### src/rtl/mitll_ndro_pkg.sv
// Shared definitions for the MITLL NDRO cell driver: op codes, FSM states and
// the hold-off counter width helper.
package mitll_ndro_pkg;

  localparam logic [1:0] OP_WR0 = 2'b00;
  localparam logic [1:0] OP_WR1 = 2'b01;
  localparam logic [1:0] OP_RD  = 2'b10;
  localparam logic [1:0] OP_RSV = 2'b11;

  typedef enum logic [2:0] {
    ST_INIT,
    ST_IDLE,
    ST_PULSE,
    ST_GAP,
    ST_WAIT_OUT,
    ST_RESP
  } fsm_t;

  function automatic int cnt_w(input int gap, input int win);
    int m;
    m = (gap > win) ? gap : win;
    return $clog2(m + 1);
  endfunction

endpackage

### src/rtl/mitll_ndro_if.sv
// Request/response bus between digital control logic and the NDRO driver.
interface mitll_ndro_if;

  logic       req_valid;
  logic       req_ready;
  logic [1:0] req_op;
  logic       rsp_valid;
  logic       rsp_data;
  logic       rsp_err;

  modport master (
    output req_valid, req_op,
    input  req_ready, rsp_valid, rsp_data, rsp_err
  );

  modport slave (
    input  req_valid, req_op,
    output req_ready, rsp_valid, rsp_data, rsp_err
  );

endinterface

### src/rtl/mitll_ndro_holdoff.sv
// Loadable down-counter timing the INIT gap, write gap and read window.
module mitll_ndro_holdoff #(
  parameter int CNT_W = 3
) (
  input  logic             clk,
  input  logic             reset,
  input  logic             load,
  input  logic [CNT_W-1:0] value,
  output logic             done
);

  logic [CNT_W-1:0] cnt;

  always_ff @(posedge clk) begin
    if (reset) begin
      cnt <= '0;
    end else if (load) begin
      cnt <= value;
    end else if (cnt != '0) begin
      cnt <= cnt - CNT_W'(1);
    end
  end

  assign done = (cnt == '0);

endmodule

### src/rtl/mitll_ndro_driver.sv
// Drives one MITLL NDRO cell: turns write/read requests into spaced set, reset
// and clk pulses and checks the read-out pulse against the tracked stored bit.
module mitll_ndro_driver
  import mitll_ndro_pkg::*;
#(
  parameter int GAP_CYCLES = 2,
  parameter int RD_WINDOW  = 4
) (
  input  logic           clk,
  input  logic           reset,
  mitll_ndro_if.slave    bus,
  output logic           set_p,
  output logic           reset_p,
  output logic           clk_p,
  input  logic           out_p,
  output logic           state_q,
  output logic           spur_err
);

  localparam int CW = cnt_w(GAP_CYCLES, RD_WINDOW);

  fsm_t          fsm_q;
  logic [1:0]    op_q;
  logic          init_q;
  logic          capture;
  logic          ho_load;
  logic [CW-1:0] ho_value;
  logic          ho_done;

  // Counter is loaded during the pulse cycle so it expires on the last gap/window cycle
  assign ho_load  = (fsm_q == ST_PULSE);
  assign ho_value = (op_q == OP_RD) ? CW'(RD_WINDOW - 1) : CW'(GAP_CYCLES - 1);

  mitll_ndro_holdoff #(.CNT_W(CW)) u_holdoff (
    .clk   (clk),
    .reset (reset),
    .load  (ho_load),
    .value (ho_value),
    .done  (ho_done)
  );

  always_ff @(posedge clk) begin
    if (reset) begin
      fsm_q         <= ST_INIT;
      init_q        <= 1'b0;
      set_p         <= 1'b0;
      reset_p       <= 1'b0;
      clk_p         <= 1'b0;
      bus.req_ready <= 1'b0;
      bus.rsp_valid <= 1'b0;
      bus.rsp_data  <= 1'b0;
      bus.rsp_err   <= 1'b0;
      state_q       <= 1'b0;
      spur_err      <= 1'b0;
    end else begin
      set_p         <= 1'b0;
      reset_p       <= 1'b0;
      clk_p         <= 1'b0;
      bus.rsp_valid <= 1'b0;
      bus.rsp_data  <= 1'b0;
      bus.rsp_err   <= 1'b0;
      if (out_p && fsm_q != ST_WAIT_OUT) spur_err <= 1'b1;

      case (fsm_q)
        // Cell initialisation reuses the write path as a silent write0
        ST_INIT: begin
          reset_p <= 1'b1;
          op_q    <= OP_WR0;
          init_q  <= 1'b1;
          fsm_q   <= ST_PULSE;
        end
        ST_IDLE: begin
          if (bus.req_valid && bus.req_ready) begin
            bus.req_ready <= 1'b0;
            op_q          <= bus.req_op;
            case (bus.req_op)
              OP_WR0: begin reset_p <= 1'b1; fsm_q <= ST_PULSE; end
              OP_WR1: begin set_p   <= 1'b1; fsm_q <= ST_PULSE; end
              OP_RD:  begin clk_p   <= 1'b1; fsm_q <= ST_PULSE; end
              default: begin
                bus.rsp_valid <= 1'b1;
                bus.rsp_err   <= 1'b1;
                fsm_q         <= ST_RESP;
              end
            endcase
          end
        end
        ST_PULSE: begin
          capture <= 1'b0;
          if (op_q == OP_WR1) state_q <= 1'b1;
          else if (op_q == OP_WR0) state_q <= 1'b0;
          fsm_q <= (op_q == OP_RD) ? ST_WAIT_OUT : ST_GAP;
        end
        ST_GAP: begin
          if (ho_done) begin
            if (init_q) begin
              init_q        <= 1'b0;
              bus.req_ready <= 1'b1;
              fsm_q         <= ST_IDLE;
            end else begin
              bus.rsp_valid <= 1'b1;
              bus.rsp_data  <= state_q;
              fsm_q         <= ST_RESP;
            end
          end
        end
        // Out pulse in the final window cycle still counts toward the response
        ST_WAIT_OUT: begin
          if (out_p) capture <= 1'b1;
          if (ho_done) begin
            bus.rsp_valid <= 1'b1;
            bus.rsp_data  <= capture | out_p;
            bus.rsp_err   <= (capture | out_p) != state_q;
            fsm_q         <= ST_RESP;
          end
        end
        ST_RESP: begin
          bus.req_ready <= 1'b1;
          fsm_q         <= ST_IDLE;
        end
        default: fsm_q <= ST_INIT;
      endcase
    end
  end

endmodule

### src/flat_wrapper.sv
// flat-port wrapper written by rule: the top's interface ports become plain ports
module mitll_ndro_driver_flat import mitll_ndro_pkg::*;
#(
  parameter int GAP_CYCLES = 2,
  parameter int RD_WINDOW  = 4
)
  (clk, reset, set_p, reset_p, clk_p, out_p, state_q, spur_err, bus_req_valid, bus_req_op, bus_req_ready, bus_rsp_valid, bus_rsp_data, bus_rsp_err);
  mitll_ndro_if bus_i ();
  input  logic clk;
  input  logic reset;
  output logic set_p;
  output logic reset_p;
  output logic clk_p;
  input  logic out_p;
  output logic state_q;
  output logic spur_err;
  input wire logic [$bits(bus_i.req_valid)-1:0] bus_req_valid;
  input wire logic [$bits(bus_i.req_op)-1:0] bus_req_op;
  output wire logic [$bits(bus_i.req_ready)-1:0] bus_req_ready;
  output wire logic [$bits(bus_i.rsp_valid)-1:0] bus_rsp_valid;
  output wire logic [$bits(bus_i.rsp_data)-1:0] bus_rsp_data;
  output wire logic [$bits(bus_i.rsp_err)-1:0] bus_rsp_err;
  assign bus_i.req_valid = bus_req_valid;
  assign bus_i.req_op = bus_req_op;
  assign bus_req_ready = bus_i.req_ready;
  assign bus_rsp_valid = bus_i.rsp_valid;
  assign bus_rsp_data = bus_i.rsp_data;
  assign bus_rsp_err = bus_i.rsp_err;
  mitll_ndro_driver #(.GAP_CYCLES(GAP_CYCLES), .RD_WINDOW(RD_WINDOW)) u_core (.clk(clk), .reset(reset), .bus(bus_i), .set_p(set_p), .reset_p(reset_p), .clk_p(clk_p), .out_p(out_p), .state_q(state_q), .spur_err(spur_err));
endmodule
### config.mk
export PLATFORM = ihp-sg13g2
export DESIGN_NAME = mitll_ndro_driver_flat
export DESIGN_NICKNAME = d
export VERILOG_FILES = /design/src/rtl/mitll_ndro_pkg.sv /design/src/rtl/mitll_ndro_if.sv /design/src/rtl/mitll_ndro_holdoff.sv /design/src/rtl/mitll_ndro_driver.sv /design/src/flat_wrapper.sv
export SDC_FILE = /design/constraint.sdc
export NUM_CORES = 1
export LEC_CHECK = 0
export BUFFER_PORTS_ARGS = -buffer_cell sg13g2_buf_2
export CORE_AREA = 22 22 85 88
export DETAILED_ROUTE_END_ITERATION = 7
export DIE_AREA = 0 0 107 110
export PLACE_DENSITY = 0.75
export SYNTH_ARGS = -nofsm -noshare
export SYNTH_HDL_FRONTEND = slang
export SYNTH_HIERARCHICAL = 1
export SYNTH_SLANG_ARGS = --single-unit
### constraint.sdc
create_clock -name clk -period 1.4 [get_ports clk]
set_clock_uncertainty 0.15 [all_clocks]
set_input_delay 0.35 -clock clk [delete_from_list [all_inputs] [get_ports clk]]
set_output_delay 0.35 -clock clk [all_outputs]
set_load 0.02 [all_outputs]
==> results of run 1 <==
==> cell usage in the layout, fill, tap and decap left out, drive strengths merged <==
cell	count
buf	27
tiehi	20
dfrbpq	19
nand2	11
a21oi	11
o21ai	10
nor2	10
nor3	10
inv	8
nor2b	7
a221oi	5
nand2b	4
or2	3
nand3	3
nand3b	2
and3	2
mux2	2
nor4	2
and2	1
a22oi	1
xor2	1
tielo	1
==> cell type report <==
class,count,area (µm²)
tie,21,152
clock buffer,5,45.4
clock inverter,1,5.44
sequential,19,931
fill,237,1840
inverter,7,38.1
multi-input combinational,85,844
timing repair buffer,22,185
==> registers in the layout, indices dropped and copies added, names as in the netlist <==
| signal | flops |
|---|---|
| u_core/bus.req_ready | 1 |
| u_core/bus.rsp_data | 1 |
| u_core/bus.rsp_err | 1 |
| u_core/bus.rsp_valid | 1 |
| u_core/capture | 1 |
| u_core/clk_p | 1 |
| u_core/fsm_q | 3 |
| u_core/init_q | 1 |
| u_core/op_q | 2 |
| u_core/reset_p | 1 |
| u_core/set_p | 1 |
| u_core/spur_err | 1 |
| u_core/state_q | 1 |
| u_core/u_holdoff/cnt | 3 |
==> layer usage <==
metal	vias up	GRT usage (%)	wire length, µm
Metal1	484	-	-
Metal2	407	10.7	1860
Metal3	11	6.56	1420
Metal4	0	0	39
Metal5	-	0	0
==> metrics by stage <==
step	std cells	setup slack (ns)	utilization [%]	power (µW)	instance area, µm²
after CTS	160	0.102	54.3	1730	2190
after global placement	154	0.139	53.0	1530	2140
final	160	0.205	54.5	1730	2200
after floorplan	135	0.281	-	1400	2000
after detailed placement	154	0.138	53.0	1550	2140
after global routing	160	0.115	54.5	1830	2200
==> worst paths after layout <==
check             startpoint              end  slack, ns  cells past startpoint
max          u_core/fsm_q[0]  u_core/fsm_q[0]       0.20                      5
min          u_core/spur_err  u_core/spur_err       0.14                      2
max reg2reg  u_core/fsm_q[0]  u_core/fsm_q[0]       0.20                      5
min reg2reg  u_core/spur_err  u_core/spur_err       0.14                      2
==> critical path: stages, from the launching register on <==
cell	delay (ns)
dfrbpq_1	0.21
buf_1	0.18
nor2b_1	0.16
and3_1	0.14
a221oi_1	0.06
a221oi_1	0.15
==> report_power, final <==
group	internal, µW	switching, µW	total (µW)
registers	900	79.1	979
clock network	73.0	109	182
logic	233	337	570
total	1210	526	1730
==> logic make-up (layout without fill, tap and decap cells) <==
group	after synthesis	after routing
flip-flops	19	19
other	3	21
XOR/XNOR	1	1
buffers and inverters	10	35
multiplexers	2	2
AND/OR/NAND/NOR	55	55
AO/OA/AOI/OAI	27	27
==> impl_metrics.py, run 1 <==
metrics = {
    "power": {
        "peakVddDrop_mv": 5.71,
        "p_leak_uw": 0.121,
        "power_density_nw_per_um2": 787,
    },
    "logic_synthesis": {
        "syn_area_per_cell_um2": 15.9,
        "postSynthCellCount": 117,
        "synth_compound_area_share_pct": 14.7,
        "synthSimpleGateAreaFrac_pct": 27.4,
        "synth-seq-cells": 19,
        "yosysTopAreaCellShare_pct": 49.9,
        "synth_comb_area_leader": "simple AND/OR/NAND/NOR gates",
        "post-synth-top-area-cell": "dfrbpq_1",
        "ys_top_cells_by_area": "dfrbpq_1 50%, a21oi_1 5.4%, o21ai_1 4.9%",
        "synth.yosys.seq_area_share_pct": 49.9,
        "synthDistinctLibCells": 27,
        "synth.area.mux_share_pct": 1.95,
        "synth.most_common_cell": "dfrbpq_1",
        "yosys.area_share.xor_xnor_pct": 0.778,
        "yosys_warnings": 5,
        "synthTopCellsByCount": "19 x dfrbpq_1, 11 x a21oi_1, 11 x nand2_1",
        "synth_area_um2": 1870,
        "synth_ff_type": "dfrbpq_1",
    },
    "detailed_routing": {
        "via_per_inst": 5.64,
        "drc": 0,
        "wl_per_cell_um": 20.7,
        "drt-pass1-iter-count": 4,
        "finalWirelength_mm": 3.31,
        "drt.antenna.violating_nets": 0,
        "vias": 902,
        "drt-initial-drc-count": 34,
    },
    "floorplan": {
        "dieHeight_um": 110,
        "start_util_pct": 46.2,
        "die-area_um2": 11800,
        "pin_count": 15,
        "die_w_um": 107,
        "core_area_um2": 4040,
        "placementRows": 17,
        "tap_cells": 0,
    },
    "clock_tree": {
        "cts_buffer_depth": 2,
        "clock_latency_ns": 0.19,
        "cts_sinks": 19,
        "clk_pin_slew_ns": 0.05,
        "cts_tree": "built",
        "clockRootBuffer": "buf_2",
        "post-cts-setup-buffers": 0,
        "htree_levels": 2,
        "hold_buffers": 0,
        "cts-resized-gates": 0,
        "cts_made_buffers": 5,
    },
    "sta": {
        "fin_crit_sh_pct": 85.4,
        "hold-worst-slack_ns": 0.142,
        "hold_viol": 0,
        "slew_headroom_pct": 89.7,
        "tightest_slew_ns": 0.258,
        "fin_crit_ns": 1.20,
        "setup_viol": 0,
        "rsz0062_at_grt": "no",
        "drv_slew": 0,
        "max_freq_mhz": 837,
        "finalSetupTns_ns": 0,
        "drv_fanout": 0,
    },
    "min_path": {
        "hold_path_class": "flop to flop",
    },
    "setup_path": {
        "arrival_ns": 1.09,
        "critPathMaxFanout": 8,
        "path_class": "flop to flop",
        "crit_path_start_kind": "flop",
        "worst_setup_path_end_kind": "flop",
        "critPathRequiredTime_ns": 1.30,
    },
    "run_status": {
        "status": "complete, no violations",
    },
    "place": {
        "dp_hpwl_mm": 2.63,
        "gp_congestion": 0.474,
        "port_buffers": 14,
    },
    "final_layout": {
        "antennaDiodeCount": 0,
        "nNetsFinal": 167,
        "syn_to_final_growth_pct": 18.0,
        "layout-drive-gt1-share_pct": 15.6,
    },
    "global_route": {
        "grt.overflow.total": 0,
        "antenna_found_initial": 0,
        "grt_pass1_wl_mm": 5.30,
        "grt_pass1_vias": 906,
        "track_usage_pct": 4.20,
        "grt_max_degree": 9,
    },
    "flow_run": {
        "maxCapViolations": 0,
    },
}
Note: power is estimated with default switching activity, not from simulation.
==> inputs of run 2 (changes only) <==
--- a/config.mk
+++ b/config.mk
@@ -5,11 +5,12 @@
 export SDC_FILE = /design/constraint.sdc
 export NUM_CORES = 1
 export LEC_CHECK = 0
+export ABC_AREA = 1
 export BUFFER_PORTS_ARGS = -buffer_cell sg13g2_buf_2
 export CORE_AREA = 22 22 85 88
 export DETAILED_ROUTE_END_ITERATION = 7
 export DIE_AREA = 0 0 107 110
-export PLACE_DENSITY = 0.75
+export PLACE_DENSITY = 0.78
 export SYNTH_ARGS = -nofsm -noshare
 export SYNTH_HDL_FRONTEND = slang
 export SYNTH_HIERARCHICAL = 1
==> run 2 against run 1 <==
Against the previous run: utilization rose by 1.3 points; first-iteration DRC count grew 110%; fmax about the same; sequential share of layout area shrank 1.0 points; clock-buffer cell count did not move; highest routed layer unchanged.
==> impl_metrics.py, run 2 <==
metrics = {
    "logic_synthesis": {
        "synthDistinctLibCells": 23,
        "synth.yosys.seq_area_share_pct": 47.4,
        "postSynthCellCount": 137,
        "yosysTopAreaCellShare_pct": 47.4,
        "synth_ff_type": "dfrbpq_1",
        "synth-seq-cells": 19,
        "post-synth-top-area-cell": "dfrbpq_1",
        "synthTopCellsByCount": "23 x nand2_1, 19 x dfrbpq_1, 17 x inv_1",
        "synth_area_um2": 1960,
        "syn_area_per_cell_um2": 14.3,
        "ys_top_cells_by_area": "dfrbpq_1 47%, nand2_1 8.5%, nor2_1 5.5%",
        "synth.most_common_cell": "nand2_1",
        "yosys_warnings": 5,
    },
    "setup_path": {
        "arrival_ns": 1.12,
        "worstPathCellList": "nor3_1 -> inv_1 -> nand2_2 -> nand2_2 -> nand2_1 -> nand2_1 -> nor2b_2",
        "crit_path_start_kind": "flop",
        "crit_family": "simple AND/OR/NAND/NOR gates",
        "cp_slowest_cell": "nor3_1",
        "rr_startpoint": "u_core/u_holdoff/cnt[0]",
        "critPathMaxFanout": 5,
        "path_class": "flop to flop",
        "max_stage_delay_ns": 0.26,
        "critPathRequiredTime_ns": 1.32,
        "crit_path_start": "u_core/u_holdoff/cnt[0]",
        "worst-path-buf-inv": 1,
        "worst_setup_path_end_kind": "flop",
        "regToRegSetupSlack_ns": 0.20,
    },
    "detailed_routing": {
        "drt-initial-drc-count": 73,
        "wl_metal4_um": 52,
        "wl_metal2_mm": 1.92,
        "vias": 898,
        "wl_per_cell_um": 18.2,
        "via_per_inst": 5.04,
        "drt-pass1-iter-count": 4,
        "drc": 0,
        "finalWirelength_mm": 3.24,
        "drt.antenna.violating_nets": 0,
        "wl_metal3_mm": 1.27,
    },
    "sta": {
        "slew_headroom_pct": 88.9,
        "rsz0062_at_grt": "no",
        "setup_viol": 0,
        "tightest_slew_ns": 0.278,
        "drv_fanout": 0,
        "hold_viol": 0,
        "finalSetupTns_ns": 0,
        "drv_slew": 0,
        "max_freq_mhz": 836,
        "fin_crit_ns": 1.20,
        "fin_crit_sh_pct": 85.4,
    },
    "global_route": {
        "track_usage_pct": 4.23,
        "grt_max_degree": 9,
        "grt_pass1_wl_mm": 5.27,
        "antenna_found_initial": 0,
        "grt.overflow.total": 0,
        "grt_pass1_vias": 903,
    },
    "clock_tree": {
        "cts_tree": "built",
        "cts_sinks": 19,
        "htree_levels": 2,
        "clock_latency_ns": 0.19,
        "post-cts-setup-buffers": 0,
        "clk_pin_slew_ns": 0.06,
        "hold_buffers": 0,
        "clockRootBuffer": "buf_2",
        "cts-resized-gates": 0,
        "cts_made_buffers": 5,
        "cts_buffer_depth": 2,
    },
    "final_layout": {
        "antennaDiodeCount": 0,
        "syn_to_final_growth_pct": 14.9,
        "fin_area_um2": 2260,
        "final_cells": 178,
        "reg.largest.list": "u_core/fsm_q (3), u_core/u_holdoff/cnt (3), u_core/op_q (2)",
        "nNetsFinal": 185,
        "layout_common_cells": "23 x nand2_1, 20 x tiehi, 19 x buf_2, 19 x dfrbpq_1, 18 x inv_1",
        "final_common_cell": "nand2_1",
        "layout-drive-gt1-share_pct": 21.9,
    },
    "floorplan": {
        "die_w_um": 107,
        "placementRows": 17,
        "start_util_pct": 48.6,
        "tap_cells": 0,
        "die-area_um2": 11800,
        "dieHeight_um": 110,
        "core_area_um2": 4040,
        "pin_count": 15,
    },
    "place": {
        "gp_congestion": 0.485,
        "dp_hpwl_mm": 2.63,
        "dpl_cell_area_um2": 2200,
        "port_buffers": 14,
        "placed_cells": 172,
    },
    "min_path": {
        "min_from": "bus_req_op[0]",
        "hold_path_class": "primary input to flop",
    },
    "flow_run": {
        "maxCapViolations": 0,
    },
    "run_status": {
        "status": "complete, no violations",
    },
    "power": {
        "power_density_nw_per_um2": 784,
        "p_leak_uw": 0.117,
        "peakVddDrop_mv": 8.19,
    },
}
-- run 2: changes by cell type in the layout (fill, tap and decap cells not counted), sizes merged, moves of 4 or more --
cell	previous run	this run
nor2	10	20
a221oi	5	0
inv	8	21
nor3	10	4
nand3	3	9
nand2	11	29
buf	27	23
-- run 2: logic make-up after synthesis --
group	after synthesis	synth area share, %
AOI/OAI and AO/OA	22	10.6
and+or+nand+nor	70	31.2
buffers and inverters	21	8.13
DFF	19	47.4
other	3	1.11
xor gates and xnor gates	2	1.48
-- run 2: worst paths after layout --
| kind | end | depth (start not counted) |
|---|---|---|
| min reg2reg | u_core/spur_err | 2 |
| min | u_core/clk_p | 2 |
| max | u_core/fsm_q[2] | 7 |
| max reg2reg | u_core/fsm_q[2] | 7 |
-- run 2: per-stage QoR --
step / total power (µW) / utilization, % / hold slack (ns) / worst slack [ns]
after floorplan: 1470 / - / 0.118 / 0.340
after global placement: 1560 / 54.6 / 0.124 / 0.266
after detailed placement: 1590 / 54.6 / 0.125 / 0.209
after CTS: 1770 / 55.8 / 0.134 / 0.220
after global routing: 1880 / 55.8 / 0.114 / 0.129
final: 1770 / 55.8 / 0.141 / 0.204
-- run 2: power by group --
| part | switching (µW) | internal, µW |
|---|---|---|
| Combinational | 359 | 237 |
| Clock | 113 | 73.1 |
| Sequential | 73.6 | 913 |
-- run 2: area by class of cell --
cell class,count,area [µm²]
timing repair buffer,18,156
fill,249,1790
clock buffer,5,45.4
sequential,19,931
clock inverter,1,5.44
multi-input combinational,94,851
tie,21,152
inverter,20,114
-- run 2: routing by layer --
| metal | global-route usage, % | part of all wire, % |
|---|---|---|
| Metal4 | 0.123 | 1.6 |
| Metal3 | 6.40 | 39 |
| Metal2 | 10.9 | 59 |
| Metal5 | 0 | 0 |
==> inputs of run 3 (changes only) <==
--- a/config.mk
+++ b/config.mk
@@ -5,12 +5,12 @@
 export SDC_FILE = /design/constraint.sdc
 export NUM_CORES = 1
 export LEC_CHECK = 0
-export ABC_AREA = 1
+export ABC_AREA = 0
 export BUFFER_PORTS_ARGS = -buffer_cell sg13g2_buf_2
 export CORE_AREA = 22 22 85 88
 export DETAILED_ROUTE_END_ITERATION = 7
 export DIE_AREA = 0 0 107 110
-export PLACE_DENSITY = 0.78
+export PLACE_DENSITY = 0.75
 export SYNTH_ARGS = -nofsm -noshare
 export SYNTH_HDL_FRONTEND = slang
 export SYNTH_HIERARCHICAL = 1
==> constraint.sdc (replaced) <==
create_clock -name clk -period 1.4 [get_ports clk]
set_clock_uncertainty 0.15 [all_clocks]
set_input_delay 0.28 -clock clk [delete_from_list [all_inputs] [get_ports clk]]
set_output_delay 0.28 -clock clk [all_outputs]
set_load 0.02 [all_outputs]
==> run 3 against run 2 <==
Against the previous run: fmax shrank 4.8%; critical path depth shrank 2; sequential cell count is the same; clock power is essentially flat; cell area shrank 2.4%; combinational power shrank 4.0%; clock-buffer cell count is the same; largest power group unchanged.
==> impl_metrics.py, run 3 (synthesis results as in run 1) <==
metrics = {
    "final_layout": {
        "syn_to_final_growth_pct": 18.0,
        "layout-drive-gt1-share_pct": 14.9,
        "final_common_cell": "tiehi",
        "layout_common_cells": "20 x tiehi, 19 x buf_2, 19 x dfrbpq_1, 11 x nand2_1, 11 x a21oi_1",
        "reg.largest.list": "u_core/fsm_q (3), u_core/u_holdoff/cnt (3), u_core/op_q (2)",
        "fin_util_pct": 54.5,
        "nNetsFinal": 168,
        "antennaDiodeCount": 0,
        "fillers": 236,
    },
    "sta": {
        "max_freq_mhz": 797,
        "fin_crit_sh_pct": 89.7,
        "finalSetupTns_ns": 0,
        "rsz0062_at_grt": "no",
        "hold_viol": 0,
        "drv_slew": 0,
        "setup_viol": 0,
        "slew_headroom_pct": 89.1,
        "fin_crit_ns": 1.26,
        "tightest_slew_ns": 0.273,
        "drv_fanout": 0,
        "hold-worst-slack_ns": 0.0752,
    },
    "floorplan": {
        "start_util_pct": 46.2,
        "dieHeight_um": 110,
        "pin_count": 15,
        "tap_cells": 0,
        "placementRows": 17,
        "die_w_um": 107,
        "die-area_um2": 11800,
        "core_area_um2": 4040,
    },
    "run_status": {
        "status": "complete, no violations",
    },
    "global_route": {
        "grt_pass1_wl_mm": 5.17,
        "grt_pass1_vias": 862,
        "grt.overflow.total": 0,
        "track_usage_pct": 4.11,
        "grt_max_degree": 9,
        "antenna_found_initial": 0,
    },
    "detailed_routing": {
        "wl_metal3_mm": 1.37,
        "drt-pass1-iter-count": 4,
        "drt-initial-drc-count": 81,
        "via_per_inst": 5.66,
        "vias": 911,
        "wl_metal2_mm": 1.67,
        "wl_metal4_um": 133,
        "drt.antenna.violating_nets": 0,
        "drc": 0,
        "wl_per_cell_um": 19.7,
        "finalWirelength_mm": 3.18,
    },
    "setup_path": {
        "critPathMaxFanout": 5,
        "cp.depth": 5,
        "path_class": "flop to flop",
        "reg2regPathDepth": 5,
        "critPathRequiredTime_ns": 1.31,
        "worst_setup_path_end_kind": "flop",
        "worst-path-buf-inv": 0,
        "max_stage_delay_ns": 0.25,
        "rr_startpoint": "u_core/u_holdoff/cnt[0]",
        "r2r-end": "u_core/fsm_q[2]",
        "worstPathCellList": "nor3_1 -> nand2_1 -> and3_1 -> a221oi_1 -> a21oi_1",
        "arrival_ns": 1.17,
        "regToRegSetupSlack_ns": 0.14,
        "crit_family": "simple AND/OR/NAND/NOR gates",
        "cp_slowest_cell": "nor3_1",
        "crit_path_start_kind": "flop",
    },
    "min_path": {
        "holdPathEnd": "u_core/set_p",
        "holdPathStages": 2,
        "min_from": "bus_req_op[1]",
        "hold_path_class": "primary input to flop",
    },
    "power": {
        "p_leak_uw": 0.122,
        "peakVddDrop_mv": 4.21,
        "p_total_uw": 1730,
        "power_density_nw_per_um2": 784,
    },
    "place": {
        "gp_congestion": 0.478,
        "port_buffers": 14,
        "dp_hpwl_mm": 2.57,
    },
    "flow_run": {
        "maxCapViolations": 0,
    },
    "clock_tree": {
        "htree_levels": 2,
        "cts_made_buffers": 5,
        "cts_tree": "built",
        "clk_pin_slew_ns": 0.06,
        "cts_buffer_depth": 2,
        "cts_sinks": 19,
        "post-cts-setup-buffers": 0,
        "clock_latency_ns": 0.19,
        "clockRootBuffer": "buf_2",
        "hold_buffers": 0,
        "cts-resized-gates": 0,
    },
}
## run 3: worst max-delay path by stage
stage	from	end	slack, ns
finish	u_core/u_holdoff/cnt[0]	u_core/fsm_q[2]	0.14
global route	u_core/u_holdoff/cnt[2]	u_core/fsm_q[2]	0.02
global placement	u_core/u_holdoff/cnt[0]	u_core/bus.req_ready	0.15
detailed placement	u_core/u_holdoff/cnt[0]	u_core/fsm_q[2]	0.20
CTS	u_core/u_holdoff/cnt[0]	u_core/fsm_q[2]	0.19
floorplan	u_core/u_holdoff/cnt[0]	u_core/fsm_q[0]	0.28
## run 3: per-stage QoR
stage / worst slack, ns / cell area, µm² / std cells
detailed placement: 0.198 / 2150 / 155
finish: 0.145 / 2200 / 161
global route: 0.0231 / 2200 / 161
CTS: 0.186 / 2200 / 161
floorplan: 0.281 / 2000 / 135
global placement: 0.152 / 2150 / 155
## run 3: final cells by class
cell class | instances | area (µm²) | area share, %
timing repair buffer | 23 | 192 | 8.74
clock buffer | 5 | 45.4 | 2.06
multi-input combinational | 85 | 836 | 38.0
tie | 21 | 152 | 6.92
inverter | 7 | 38.1 | 1.73
clock inverter | 1 | 5.44 | 0.247
sequential | 19 | 931 | 42.3
## run 3: metal layers
layer   share of wire, %  vias to the layer above  GRT usage (%)
Metal5                 0                        -              0
Metal4               4.2                        0              0
Metal3                43                       31           6.15
Metal2                53                      393           10.8
Metal1                 -                      487              -
## run 3: report_power, final
group,internal [µW],total (µW),switching (µW)
Combinational,234,572,338
Clock,73.1,186,113
Sequential,899,969,69.5
Total,1210,1730,520
